--- src/rtl/strokie_alu_driver.sv ---
// strokie_alu_driver: initiator for the strokie ALU operand/result interface.
// Commands are queued in a small FIFO and issued one at a time. The ALU pins
// are registered at pop. When the ALU reports ready, or when the timeout
// expires, the result is held on a valid/ready result channel.
module strokie_alu_driver #(
  parameter int unsigned DEPTH   = 4,
  parameter int unsigned TIMEOUT = 64
) (
  input  logic        clk,
  input  logic        rst,
  input  logic        cmd_valid,
  output logic        cmd_ready,
  input  logic [31:0] cmd_a,
  input  logic [31:0] cmd_b,
  input  logic [1:0]  cmd_op,
  input  logic        cmd_mode,
  output logic        res_valid,
  input  logic        res_ready,
  output logic [31:0] res_data,
  output logic        res_err,
  output logic [31:0] alu_a,
  output logic [31:0] alu_b,
  output logic [1:0]  alu_op,
  output logic        alu_mode_fp,
  input  logic [31:0] alu_q,
  input  logic        alu_ready,
  output logic        busy
);

  localparam int unsigned AW = $clog2(DEPTH);
  localparam int unsigned CW = AW + 1;
  localparam int unsigned TW = $clog2(TIMEOUT);

  typedef enum logic [1:0] {
    S_IDLE,
    S_ISSUE,
    S_WAIT,
    S_DONE
  } state_t;

  typedef struct packed {
    logic [31:0] a;
    logic [31:0] b;
    logic [1:0]  op;
    logic        mode;
  } cmd_t;

  cmd_t            mem_q [DEPTH];
  logic [AW-1:0]   wr_ptr_q, wr_ptr_d;
  logic [AW-1:0]   rd_ptr_q, rd_ptr_d;
  logic [CW-1:0]   count_q, count_d;
  state_t          state_q, state_d;
  logic [TW-1:0]   tmo_q, tmo_d;
  logic [31:0]     alu_a_q, alu_a_d;
  logic [31:0]     alu_b_q, alu_b_d;
  logic [1:0]      alu_op_q, alu_op_d;
  logic            alu_mode_q, alu_mode_d;
  logic [31:0]     res_data_q, res_data_d;
  logic            res_err_q, res_err_d;
  logic            res_valid_q, res_valid_d;

  logic            full;
  logic            empty;
  logic            push;
  logic            pop;
  cmd_t            head;
  cmd_t            wr_cmd;

  assign full      = (count_q == CW'(DEPTH));
  assign empty     = (count_q == '0);
  assign push      = cmd_valid & ~full;
  assign pop       = (state_q == S_IDLE) & ~empty;
  assign head      = mem_q[rd_ptr_q];
  assign wr_cmd    = '{a: cmd_a, b: cmd_b, op: cmd_op, mode: cmd_mode};

  assign cmd_ready   = ~full;
  assign busy        = (state_q != S_IDLE) | ~empty;
  assign alu_a       = alu_a_q;
  assign alu_b       = alu_b_q;
  assign alu_op      = alu_op_q;
  assign alu_mode_fp = alu_mode_q;
  assign res_valid   = res_valid_q;
  assign res_data    = res_data_q;
  assign res_err     = res_err_q;

  // Command storage; contents need no reset since count gates every read.
  always_ff @(posedge clk) begin
    if (push) begin
      mem_q[wr_ptr_q] <= wr_cmd;
    end
  end

  // FIFO pointer and occupancy bookkeeping.
  always_comb begin
    wr_ptr_d = wr_ptr_q;
    rd_ptr_d = rd_ptr_q;
    count_d  = count_q;
    if (push) begin
      wr_ptr_d = wr_ptr_q + AW'(1);
    end
    if (pop) begin
      rd_ptr_d = rd_ptr_q + AW'(1);
    end
    case ({push, pop})
      2'b10:   count_d = count_q + CW'(1);
      2'b01:   count_d = count_q - CW'(1);
      default: count_d = count_q;
    endcase
  end

  // Issue/wait/return sequencing, ALU pin and result register next-state.
  always_comb begin
    state_d     = state_q;
    tmo_d       = tmo_q;
    alu_a_d     = alu_a_q;
    alu_b_d     = alu_b_q;
    alu_op_d    = alu_op_q;
    alu_mode_d  = alu_mode_q;
    res_data_d  = res_data_q;
    res_err_d   = res_err_q;
    res_valid_d = res_valid_q;
    case (state_q)
      S_IDLE: begin
        if (!empty) begin
          // fp16 operands sit in the upper half-word of the ALU inputs.
          alu_a_d    = head.mode ? head.a : {head.a[15:0], 16'h0000};
          alu_b_d    = head.mode ? head.b : {head.b[15:0], 16'h0000};
          alu_op_d   = head.op;
          alu_mode_d = head.mode;
          state_d    = S_ISSUE;
        end
      end
      S_ISSUE: begin
        tmo_d   = '0;
        state_d = S_WAIT;
      end
      S_WAIT: begin
        if (alu_ready) begin
          res_data_d  = alu_mode_q ? alu_q : {16'h0000, alu_q[31:16]};
          res_err_d   = 1'b0;
          res_valid_d = 1'b1;
          state_d     = S_DONE;
        end else if (tmo_q == TW'(TIMEOUT - 1)) begin
          res_data_d  = '0;
          res_err_d   = 1'b1;
          res_valid_d = 1'b1;
          state_d     = S_DONE;
        end else begin
          tmo_d = tmo_q + TW'(1);
        end
      end
      S_DONE: begin
        if (res_ready) begin
          res_valid_d = 1'b0;
          state_d     = S_IDLE;
        end
      end
      default: state_d = S_IDLE;
    endcase
  end

  // State, FIFO control and output registers.
  always_ff @(posedge clk or posedge rst) begin
    if (rst) begin
      wr_ptr_q    <= '0;
      rd_ptr_q    <= '0;
      count_q     <= '0;
      state_q     <= S_IDLE;
      tmo_q       <= '0;
      alu_a_q     <= '0;
      alu_b_q     <= '0;
      alu_op_q    <= '0;
      alu_mode_q  <= 1'b0;
      res_data_q  <= '0;
      res_err_q   <= 1'b0;
      res_valid_q <= 1'b0;
    end else begin
      wr_ptr_q    <= wr_ptr_d;
      rd_ptr_q    <= rd_ptr_d;
      count_q     <= count_d;
      state_q     <= state_d;
      tmo_q       <= tmo_d;
      alu_a_q     <= alu_a_d;
      alu_b_q     <= alu_b_d;
      alu_op_q    <= alu_op_d;
      alu_mode_q  <= alu_mode_d;
      res_data_q  <= res_data_d;
      res_err_q   <= res_err_d;
      res_valid_q <= res_valid_d;
    end
  end

endmodule

--- config.mk ---
export PLATFORM = ihp-sg13g2
export DESIGN_NAME = strokie_alu_driver
export DESIGN_NICKNAME = d
export VERILOG_FILES = /design/src/rtl/strokie_alu_driver.sv
export SDC_FILE = /design/constraint.sdc
export NUM_CORES = 1
export LEC_CHECK = 0
export BUFFER_PORTS_ARGS = -buffer_cell sg13g2_buf_2
export CAP_MARGIN = 10
export CORE_MARGIN = 22
export CORE_UTILIZATION = 62
export CTS_CLUSTER_DIAMETER = 200
export DETAILED_ROUTE_END_ITERATION = 7
export HOLD_SLACK_MARGIN = 0.05
export PLACE_DENSITY_LB_ADDON = 0.12
export SYNTH_ARGS = -nofsm -noshare
export SYNTH_HDL_FRONTEND = slang
export SYNTH_SLANG_ARGS = --single-unit
--- constraint.sdc ---
create_clock -name clk -period 5.3 [get_ports clk]
set_input_delay 1.59 -clock clk [delete_from_list [all_inputs] [get_ports clk]]
set_output_delay 1.59 -clock clk [all_outputs]
set_load 0.01 [all_outputs]
# Yosys cells after proc, flatten, opt, wreduce, memory -nomap -nowiden
# Memory sizes are Yosys's and may differ from the RTL's.
# Cells that the tools add are included.
dict set report word_totals {
  word_cells 68
  register_bits 116
  inputBits 104
  ram_bits 268
  output_inout_bits 103
  memories 1
}
# memory depth word_bits rd rd_clocked_by_memory_dff write_ports line
set mem_list {}
lappend mem_list {mem_q 4 67 1 0 1 48} ;# cmd_t mem_q [DEPTH];
dict set report classes {
  bitwise 5
  n_mux 21
  eq_ne 12
  reduce_logical 12
  addsub 5
}
# op n
set op_table {}
lappend op_table {{$mux 32} 5}
lappend op_table {{$mux 6} 2}
lappend op_table {{$pmux 6 s2} 1}
lappend op_table {{$reduce_bool 2->1} 5}
lappend op_table {{$reduce_and 3->1} 3}
lappend op_table {{$mux 2} 4}
lappend op_table {{$ne 2x2->1 const B} 4}
lappend op_table {{$pmux 2 s4} 1}
lappend op_table {{$add 6x1->6 const B} 1}
lappend op_table {{$eq 2x2->1 const B} 3}
lappend op_table {{$eq 6x6->1 const B} 1}
lappend op_table {{$mux 1} 6}
lappend op_table {{$pmux 3 s2} 1}
lappend op_table {{$add 2x1->2 const B} 2}
lappend op_table {{$eq 2x1->1 const B} 2}
lappend op_table {{$reduce_and 2->1} 2}
lappend op_table {{$add 3x1->3 const B} 1}
lappend op_table {{$eq 3x3->1 const B} 1}
lappend op_table {{$logic_not 3->1} 1}
lappend op_table {{$ne 3x3->1 const B} 1}
lappend op_table {{$sub 3x1->3 const B} 1}
lappend op_table {{$and 1x1->1} 2}
lappend op_table {{$logic_not 2->1} 1}
lappend op_table {{$not 1->1} 2}
lappend op_table {{other kinds (2)} 2}

# Depth between registers and ports, before layout
# Gate-level depths: netlist (run 1).
dict set report depth {
  ltp_word 5
  mapped_depth 9
}

# Worst setup path before layout (run 1)
# Ideal clock, no wire load.
dict set report synth_path {
  path_kind {input to register}
  startpoint {input port cmd_valid}
  endpoint {memory mem_q[0][36] (netlist name)}
  path_stages 8
  t_arrival_ns 2.288
  setup_slack_ns 2.890
  required_time_ns 5.178
  setup_ns 0.122
  path_cell_list {inv_1 > a21oi_2 > nand2b_1 > nor2_2 > buf_8 > buf_16 > buf_16 > mux2_1}
}
dict set report synth_between {
  elab_chain_len 3
}
# item line
set synth_lines {}
lappend synth_lines {{start: declaration} 11} ;# input logic cmd_valid,
lappend synth_lines {{$and 1x1->1} 71} ;# assign push = cmd_valid & ~full;
lappend synth_lines {{$mux 1} 88} ;# if (push) begin
lappend synth_lines {{$mux 1 (implied by the code)} 89} ;# mem_q[wr_ptr_q] <= wr_cmd;
lappend synth_lines {{end: declaration} 48}
# No other way between the ends.

# Worst setup path in the final report (run 1)
dict set report layout_path {
  startpoint {input port cmd_valid}
  endpoint {memory mem_q[2][52] (netlist name)}
}
# The elaborated chain is that of the path after synthesis.

==> out/results.txt, run 1 <==
status = finished, final reports clean
Detail Route Metal3 WL = 26400 um
area of the mapped netlist = 0.0313 mm2
Antenna Nets Post-Route = 0
area occupied by multi-input gates = 0.0106 mm2
CTS clk-pin slew, worst paths = 30 ps
post-CTS setup repair buffer count = 0
final core utilization = 73.6%
Non-Filler Instances = 1780
leading post-synthesis cells by cell area = dfrbpq_1, mux2_1, mux4_1
portion of total power attributed to sequential cells = 53.1%
# rows = 59
Metal3 layer usage reported by global route = 16.9%
number of global-route vias before repair = 11631
final critical delay including setup and external delays = 3010 ps
Syn Inst Count = 1211
final net count = 1886
Power Dens Cells = 328 mW/mm2
CTS tree = built
total length of routed Metal4 wires = 810 um
switching power total = 0.00287 W
pin count of the biggest net entering global routing = 9
worst reg2reg endpoint = alu_a[24]
height of the chip = 269 um
fraction of synthesized cell area taken by the top area cell type = 60.0%
worst setup slack for register-to-register paths = 3150 ps
TritonCTS Sinks = 384
Via Count = 10564
hpwl dp = 43200 um
number of distinct standard cells referenced by the synthesized netlist = 32
die width = 269 um
H-tree depth reported by CTS = 3
cell repeated most along the worst path = buf_1
internal cell power = 0.00923 W
P_leak = 1110 nW
final number of setup-violating endpoints = 0
number of antenna violations at the first check in global routing = 0
Clock Tree Root = buf_8
worst setup timing slack at the placement stage = 1950 ps
number of max-fanout violations in the final report = 0
sum of overflow across all layers after global routing = 0
largest fanout on the critical path = 8
share of post-route cells with drive strength above 1 = 15.3%
setup slack of the critical path after layout = 2290 ps
critical path start-end classification = input port to flip-flop
cell with the biggest individual delay on the critical path = nand3b_1
required time at the endpoint of the critical path = 5500 ps
sum of routed wire segments on Metal2 = 28500 um
final count of pins violating max slew = 0
pin slew with the least headroom to its limit = 454 ps
Min Hold Slack = 284 ps
routability congestion estimate = 0.590
MaxCap Viol Count = 0
number of clock buffers inserted by TritonCTS = 57
Critical path destination = mem_q[2][52]
worst hold path type = flip-flop to flip-flop
global-route wire length before repair = 85100 um
filler cell count = 1991
Worst slew margin = 81.9%
count of inserted antenna diode cells = 0
Most Crowded Layer GR = Metal2
period utilization = 56.8%
total length of routed wires = 55700 um
number of synthesis warnings = 1
start point of the critical path = cmd_valid
quantity of hold-fixing buffers added after cts = 0
Yosys reg bits = 384
clock network latency to the later pin of the worst-skew pair = 320 ps
floorplan die area = 0.0723 mm2
routed via count divided by cell count = 5.93
max incr delay on CP = 440 ps
Starting Density = 62.5%
number of cells in the design after placement = 1723
clock share of power = 18.4%
average detailed-routed wire length per instance = 31.3 um
combinational share of power = 28.5%
mean instance size in the synthesized netlist = 25.9 um2
Metal2 Usage GRT = 23.8%
core region area = 0.0501 mm2
Setup Skew = 7.62 ps
Critical Path Source Type = input port
drt pass-1 iters = 4
Synth-to-Final Area Change = 17.7%
Port-buffer cells = 206
global-route track usage on Metal4 = 0.0839%
arrival time of the worst setup path = 3210 ps
Max VDD drop = 0.00372 V
# Taps = 0
Fmax = 332 MHz
list of cells traversed by the critical path = buf_2 > inv_1 > a21oi_2 > nand3b_1 > buf_1 > buf_1 > buf_1 > mux2_1
quantity of gates resized following cts = 0
startpoint of the most critical register-to-register path = rd_ptr_q[0]
aggregate global-route resource usage = 10.0%
Storage cell area = 0.0188 mm2
cell type with the largest total area after synthesis = dfrbpq_1
total negative setup slack = 0 ps
drc violations = 0
Top Ports = 207
fraction of power spent switching nets = 23.7%
sequential area share after synthesis = 60.0%
DR iter-0 viols = 360
final hold vios = 0
Longest Clk Path Bufs = 3
number of cells on the worst reg-to-reg path = 7
crit end category = flip-flop
RSZ-0062 raised after global routing = false
## sequential cells by signal, indices dropped and copies added (netlist names)
register and count:
alu_a 32, alu_b 32, alu_mode_fp 1, alu_op 2
count_q 3, mem_q 268, rd_ptr_q 2, res_data 32
res_err 1, res_valid 1, state_q 2, tmo_q 6
wr_ptr_q 2
## per-layer routing
metal   vias to the layer above  part of all wire, %
Metal3                      133                   47
Metal5                        -                    0
Metal4                        0                  1.5
Metal1                     5579                    -
Metal2                     4852                   51
## stage by stage
step                instance area (um2)  power, W
finish                            36900    0.0121
global route                      36900    0.0126
CTS                               36900    0.0122
detailed placement                34500   0.00991
global placement                  34500   0.00982
floorplan                         33300   0.00899
## kinds of logic (layout without fill, tap and decap cells)
group,count (synthesis),count (layout),synth area share [%]
AND/OR/NAND/NOR,168,168,4.70
multiplexers,339,339,23.9
other,1,268,0.0232
buffers and inverters,146,448,6.00
XOR/XNOR,7,7,0.324
AO/OA/AOI/OAI,166,166,5.01
flip-flops,384,384,60.0
## cell usage in the layout, fill, tap and decap left out, types with 2 or more instances in the layout
| master | n |
|---|---|
| nor2_2 | 5 |
| nand2_1 | 24 |
| inv_1 | 54 |
| mux2_1 | 272 |
| nor3_1 | 3 |
| nand3b_1 | 3 |
| a221oi_1 | 3 |
| and3_1 | 3 |
| nor2b_1 | 52 |
| nand2b_1 | 3 |
| nand3_1 | 34 |
| a21o_1 | 3 |
| nor2_1 | 35 |
| tiehi | 268 |
| buf_16 | 48 |
| xor2_1 | 3 |
| mux4_1 | 67 |
| buf_8 | 9 |
| o21ai_1 | 53 |
| a22oi_1 | 18 |
| and2_1 | 2 |
| dfrbpq_1 | 384 |
| xnor2_1 | 4 |
| a21oi_1 | 88 |
| buf_1 | 131 |
| buf_2 | 206 |
## worst max-delay path, delay by kind of cell
kind,cells,cell delay [ps]
buffers and inverters,5,820
and+or+nand+nor,1,440
muxes,1,180
AOI/OAI and AO/OA,1,170
## synth_stat cells
| cell type | count |
|---|---|
| tiehi | 1 |
| buf_4 | 11 |
| nor4_2 | 1 |
| mux2_1 | 272 |
| mux4_1 | 67 |
| inv_1 | 54 |
| buf_2 | 30 |
| buf_1 | 19 |
| and2_1 | 2 |
| nand2b_1 | 3 |
| dfrbpq_1 | 384 |
| a21o_1 | 3 |
| nor2_2 | 5 |
| a22oi_1 | 18 |
| xnor2_1 | 4 |
| and4_1 | 1 |
| nand3b_1 | 3 |
| nand2_2 | 1 |
| buf_8 | 20 |
| a21oi_1 | 88 |
| nand3_1 | 34 |
| and3_1 | 3 |
| nand2_1 | 24 |
| buf_16 | 12 |
| o21ai_1 | 53 |
| a221oi_1 | 3 |
| nor2b_1 | 52 |
| and3_2 | 1 |
| xor2_1 | 3 |
| a21oi_2 | 1 |
| nor3_1 | 3 |
| nor2_1 | 35 |
## area by class of cell
class | instances | area share [%]
Clock buffer | 57 | 6.48
Tie cell | 268 | 5.27
Timing Repair Buffer | 337 | 7.64
Inverter | 54 | 0.797
Sequential cell | 384 | 51.0
Multi-Input combinational cell | 680 | 28.8
## worst min path at each step
stage	start	end	slack [ps]	depth (start not counted)
after floorplan	tmo_q[4]	tmo_q[4]	280	2
after detailed placement	res_data[4]	res_data[4]	280	2
after CTS	res_data[13]	res_data[13]	290	2
after global routing	res_data[5]	res_data[5]	300	2
final	res_data[14]	res_data[14]	280	2
after global placement	res_data[8]	res_data[8]	270	2
## power groups by stage
stage	Clock (W)	Combinational (W)	Sequential, W
floorplan	0	0.00266	0.00633
global placement	0	0.00340	0.00642
detailed placement	0	0.00345	0.00646
CTS	0.00224	0.00348	0.00643
global route	0.00234	0.00375	0.00653
finish	0.00223	0.00345	0.00642
(Power assumes the default switching activity.)
==> inputs of run 2 (changes only) <==
Settings changed: ABC_AREA set to 1, CORE_UTILIZATION 62 to 59.
Clock period 5.3 ns to 2.9 ns, I/O delays scaled along.
==> run 2 against run 1 <==
Effect of this change:
- synthesized area up 6.2%
- register-to-register slack worse by 2200 ps
- combinational power up 72%
- routed wire length up 17%
- via count up 40%
- first-iteration DRC count up 100%
- clock skew about the same
- sequential share of layout area down 2.5 points
- synthesized cell count up 64%
- sequential power up 74%
- clock-buffer cell count unchanged
- critical endpoint is now alu_a[20]
- highest routed layer is now Metal5
==> out/results.txt, run 2 <==
Longest Clk Path Bufs = 3
period utilization = 68.5%
final hold vios = 0
Critical path destination = alu_a[20]
Starting Density = 59.9%
hpwl dp = 51100 um
fraction of synthesized cell area taken by the top area cell type = 56.5%
post-CTS setup repair buffer count = 0
Critical Path Source Type = flip-flop
internal cell power = 0.0152 W
number of max-fanout violations in the final report = 0
critical path start-end classification = flip-flop to flip-flop
commonest cells after routing, fill and taps aside = o21ai_1, nand2_1, dfrbpq_1
clock share of power = 19.3%
quantity of gates resized following cts = 0
core region area = 0.0556 mm2
simple-gate share of the synthesized area = 15.0%
sum of overflow across all layers after global routing = 0
status = finished, final reports clean
# Taps = 0
Non-Filler Instances = 2608
worst setup slack for register-to-register paths = 910 ps
average detailed-routed wire length per instance = 25.1 um
Fmax = 503 MHz
number of cells in the design after placement = 2551
most numerous cell in the Yosys netlist = o21ai_1
final net count = 2714
Via Count = 14773
switching power total = 0.00605 W
CTS tree = built
Syn Inst Count = 1989
Power Dens Cells = 548 mW/mm2
number of global-route vias before repair = 14937
final count of pins violating max slew = 0
H-tree depth reported by CTS = 3
total stage count of the critical path = 11
Post-synth top cells = o21ai_1, nand2_1, dfrbpq_1
XOR/XNOR Fraction of Synth Area = 0.175%
Port-buffer cells = 206
portion of total power attributed to sequential cells = 52.8%
quantity of hold-fixing buffers added after cts = 0
number of buffer and inverter stages on the critical path = 6
# rows = 62
Top Ports = 207
main combinational cell family by area after synthesis = compound AO/OA/AOI/OAI gates
clock network latency to the later pin of the worst-skew pair = 320 ps
share of post-route cells with drive strength above 1 = 11.9%
total length of routed wires = 65400 um
worst reg2reg endpoint = alu_a[20]
number of distinct standard cells referenced by the synthesized netlist = 28
Worst slew margin = 82.2%
leading register cell type out of synthesis = dfrbpq_1
max incr delay on CP = 240 ps
arrival time of the worst setup path = 2190 ps
number of clock buffers inserted by TritonCTS = 57
number of cells on the worst reg-to-reg path = 11
Antenna Nets Post-Route = 0
multiplexer share of the synthesized area = 0.164%
routed via count divided by cell count = 5.66
register bank with the most flops = mem_q
area occupied by multi-input gates = 0.0110 mm2
start point of the critical path = rd_ptr_q[0]
Storage cell area = 0.0188 mm2
RSZ-0062 raised after global routing = false
combinational share of power = 27.9%
count of inserted antenna diode cells = 0
Setup Skew = 7.68 ps
CTS clk-pin slew, worst paths = 30 ps
worst hold path type = flip-flop to flip-flop
cell repeated most along the worst path = buf_1
DR iter-0 viols = 734
Max VDD drop = 0.0107 V
cell with the biggest individual delay on the critical path = dfrbpq_1
P_leak = 1290 nW
sequential area share after synthesis = 56.5%
Clock Tree Root = buf_8
cell type with the largest total area after synthesis = dfrbpq_1
Yosys reg bits = 384
pin count of the biggest net entering global routing = 9
mean instance size in the synthesized netlist = 16.7 um2
floorplan die area = 0.0792 mm2
filler cell count = 2624
area of the mapped netlist = 0.0333 mm2
final number of setup-violating endpoints = 0
leading post-synthesis cells by cell area = dfrbpq_1, o21ai_1, nand2_1
pin slew with the least headroom to its limit = 446 ps
routability congestion estimate = 0.569
height of the chip = 281 um
final critical delay including setup and external delays = 1990 ps
number of flip-flops under the largest register name = 268
aggregate global-route resource usage = 10.5%
number of synthesis warnings = 1
global-route wire length before repair = 100000 um
MaxCap Viol Count = 0
drc violations = 0
number of antenna violations at the first check in global routing = 0
crit end category = flip-flop
die width = 281 um
required time at the endpoint of the critical path = 3100 ps
list of cells traversed by the critical path = buf_2 > buf_1 > buf_1 > buf_1 > buf_1 > buf_1 > a21oi_1 > o21ai_1 > a21oi_1 > nand2b_1 > nand2_1
kind of cell with the highest combined delay on the critical path = buffers and inverters
drt pass-1 iters = 5
Synth-to-Final Area Change = 16.6%
startpoint of the most critical register-to-register path = rd_ptr_q[0]
most frequent standard cell in the layout excluding fill and tap cells = o21ai_1
compound-gate portion of the synthesized area = 17.8%
largest fanout on the critical path = 8
total negative setup slack = 0 ps
fraction of power spent switching nets = 28.5%
TritonCTS Sinks = 384
## run 2: cell count changes in the layout (fill, tap and decap cells not counted), sizes merged, moves of 67 or more
| cell | change |
|---|---|
| mux4 | -67 |
| o21ai | +387 |
| mux2 | -269 |
| a21oi | +78 |
| buf | +99 |
| inv | +135 |
| nand2 | +435 |
## run 2: routing by layer
layer	up-vias	GRT usage, %	part of all wire (%)	wire length [um]
Metal5	-	0	0.043	28
Metal1	7767	-	-	-
Metal4	2	0.135	2.7	1790
Metal2	6704	24.7	50	32600
Metal3	300	17.8	47	31000
## run 2: cell type report
type                    count  share of cell area, %
inverters                 189                   2.72
repair buffers            436                   9.21
tie cells                 268                   5.01
multi-input cells        1274                   28.4
flip-flops and latches    384                   48.5
clock buffers              57                   6.16
## run 2: power by group through the flow
stage	sequential, W	combinational (W)	clock (W)
floorplan	0.0111	0.00438	0
global placement	0.0112	0.00569	0
detailed placement	0.0113	0.00586	0
CTS	0.0112	0.00592	0.00412
global route	0.0114	0.00666	0.00430
finish	0.0112	0.00594	0.00409
## run 2: worst min-delay path by stage
stage                               to  slack (ps)          from  depth (start not counted)
after global routing       mem_q[1][9]         290   mem_q[1][9]                          2
final                     res_data[15]         280  res_data[15]                          2
after floorplan           mem_q[0][10]         260  mem_q[0][10]                          2
after global placement     res_data[1]         270   res_data[1]                          2
after CTS                 res_data[15]         290  res_data[15]                          2
after detailed placement   res_data[1]         280   res_data[1]                          2
## run 2: kinds of logic (layout without fill, tap and decap cells)
| logic type | after synthesis | after routing |
|---|---|---|
| other cells | 1 | 268 |
| compound gates | 639 | 639 |
| mux | 3 | 3 |
| buf+inv | 330 | 682 |
| flops | 384 | 384 |
| simple gates | 628 | 628 |
| xor+xnor | 4 | 4 |
## run 2: metrics by stage
| step | power (W) | hold slack [ps] | area [um2] | util (%) | worst slack [ps] |
|---|---|---|---|---|---|
| floorplan | 0.0155 | 265 | 35200 | - | 805 |
| global placement | 0.0169 | 275 | 36400 | 65.5 | 762 |
| detailed placement | 0.0171 | 279 | 36400 | 65.5 | 712 |
| CTS | 0.0213 | 287 | 38800 | 69.8 | 899 |
| global route | 0.0223 | 295 | 38800 | 69.8 | 736 |
| finish | 0.0213 | 283 | 38800 | 69.8 | 913 |
## run 2: tightest hold or removal path, cell delays in order (launching register included)
cell      delay, ps
dfrbpq_1        180
nand2_2          30
nand2_1          40
==> inputs of run 3 (changes only) <==
Settings changed: ABC_AREA 1 to 0, CORE_UTILIZATION 59 to 58.
Clock period 2.9 ns to 2 ns, I/O delays scaled along.
==> run 3 against run 2 <==
Effect of this change:
- clock-buffer cell count stayed put
- global-route usage down 0.96 points
- utilization is 0.14 points lower
- via count is 29% lower
- die area is 3.5% lower
- sequential share of layout area rose by 1.9 points
- hold slack lost 1.6 ps
- sequential power increased by 52%
- register-to-register slack got worse by 510 ps
- cell count shrank 31%
- critical path type unchanged
==> out/results.txt, run 3 (same netlist as run 1, synthesis figures left out) <==
# rows = 61
final critical delay including setup and external delays = 1600 ps
final net count = 1916
Storage cell area = 0.0188 mm2
quantity of gates resized following cts = 0
Longest Clk Path Bufs = 3
routability congestion estimate = 0.600
average detailed-routed wire length per instance = 31.1 um
Starting Density = 58.5%
total negative setup slack = 0 ps
CTS tree = built
CTS clk-pin slew, worst paths = 30 ps
final hold vios = 0
final number of setup-violating endpoints = 0
clock network latency to the later pin of the worst-skew pair = 320 ps
Setup Skew = 8.65 ps
filler cell count = 2242
commonest cells after routing, fill and taps aside = dfrbpq_1, mux2_1, tiehi
Synth-to-Final Area Change = 19.1%
drc violations = 0
RSZ-0062 raised after global routing = false
post-CTS setup repair buffer count = 0
Critical Path Source Type = flip-flop
count of inserted antenna diode cells = 0
pin count of the biggest net entering global routing = 9
MaxCap Viol Count = 0
Worst slew margin = 83.6%
# Taps = 0
Clock Tree Root = buf_8
DR iter-0 viols = 368
H-tree depth reported by CTS = 3
number of flip-flops under the largest register name = 268
Top Ports = 207
most frequent standard cell in the layout excluding fill and tap cells = dfrbpq_1
number of clock buffers inserted by TritonCTS = 57
floorplan die area = 0.0764 mm2
number of antenna violations at the first check in global routing = 0
quantity of hold-fixing buffers added after cts = 0
routed via count divided by cell count = 5.81
area occupied by multi-input gates = 0.0106 mm2
final count of pins violating max slew = 0
share of post-route cells with drive strength above 1 = 17.8%
largest fanout on the critical path = 8
hpwl dp = 44200 um
total length of routed wires = 56200 um
crit end category = flip-flop
Antenna Nets Post-Route = 0
Max VDD drop = 0.00662 V
aggregate global-route resource usage = 9.53%
arrival time of the worst setup path = 1800 ps
TritonCTS Sinks = 384
status = finished, final reports clean
global-route wire length before repair = 85200 um
Via Count = 10518
height of the chip = 276 um
die width = 276 um
register bank with the most flops = mem_q
drt pass-1 iters = 4
critical path start-end classification = flip-flop to flip-flop
Port-buffer cells = 206
required time at the endpoint of the critical path = 2200 ps
Fmax = 625 MHz
final core utilization = 69.7%
number of global-route vias before repair = 11824
pin slew with the least headroom to its limit = 411 ps
period utilization = 80.0%
core region area = 0.0536 mm2
P_leak = 1300 nW
worst hold path type = flip-flop to flip-flop
number of max-fanout violations in the final report = 0
Power Dens Cells = 865 mW/mm2
sum of overflow across all layers after global routing = 0
## run 3: cell count changes in the layout (fill, tap and decap cells not counted), moves of 61 or more
cell / change
a21oi_1: -77
o21ai_1: -387
inv_1: -130
buf_1: -111
mux4_1: +67
mux2_1: +269
nand2_1: -410
nand2b_1: -61
## run 3: final timing paths
kind                            slack (ps)  cells after the start          from      endpoint
worst max-delay path                   400                      6   rd_ptr_q[0]     alu_b[22]
worst min-delay path                   280                      2  res_data[15]  res_data[15]
worst max register to register         400                      6   rd_ptr_q[0]     alu_b[22]
worst min register to register         280                      2  res_data[15]  res_data[15]
max in group asynchronous              910                      4           rst     alu_b[25]
min in group asynchronous              650                      3           rst  res_data[22]
## run 3: final cells by class
class	instances	area share (%)
multi-input combinational	680	28.5
timing repair buffer	367	8.69
tie	268	5.21
inverter	54	0.792
clock buffer	57	6.40
sequential	384	50.4
## run 3: where the power goes
group / switching, W / internal (W)
combinational: 0.00420 / 0.00519
clock: 0.00211 / 0.00380
sequential: 0.00135 / 0.0156
## run 3: layer usage
layer	GRT usage [%]	wire length, um	up-vias
Metal5	0	0	-
Metal4	0	502	0
Metal3	16.5	26900	68
Metal2	22.1	28900	4812
Metal1	-	-	5638
## run 3: critical path, cell delays in order, from the launching register on
cell,delay [ps]
dfrbpq_1,340
buf_2,220
buf_1,300
mux4_1,370
nor2b_1,100
a21oi_1,80
a21oi_1,70
## run 3: metrics by stage
step	total power [W]	instance area (um2)	setup WS [ps]	std cells	hold WS, ps
6_report	0.0323	37300	400	1810	281
3_3_place_gp	0.0263	34900	215	1753	272
2_1_floorplan	0.0238	33300	175	1478	283
5_1_grt	0.0337	37300	288	1810	300
4_1_cts	0.0325	37300	383	1810	286
3_5_place_dp	0.0265	34900	195	1753	276
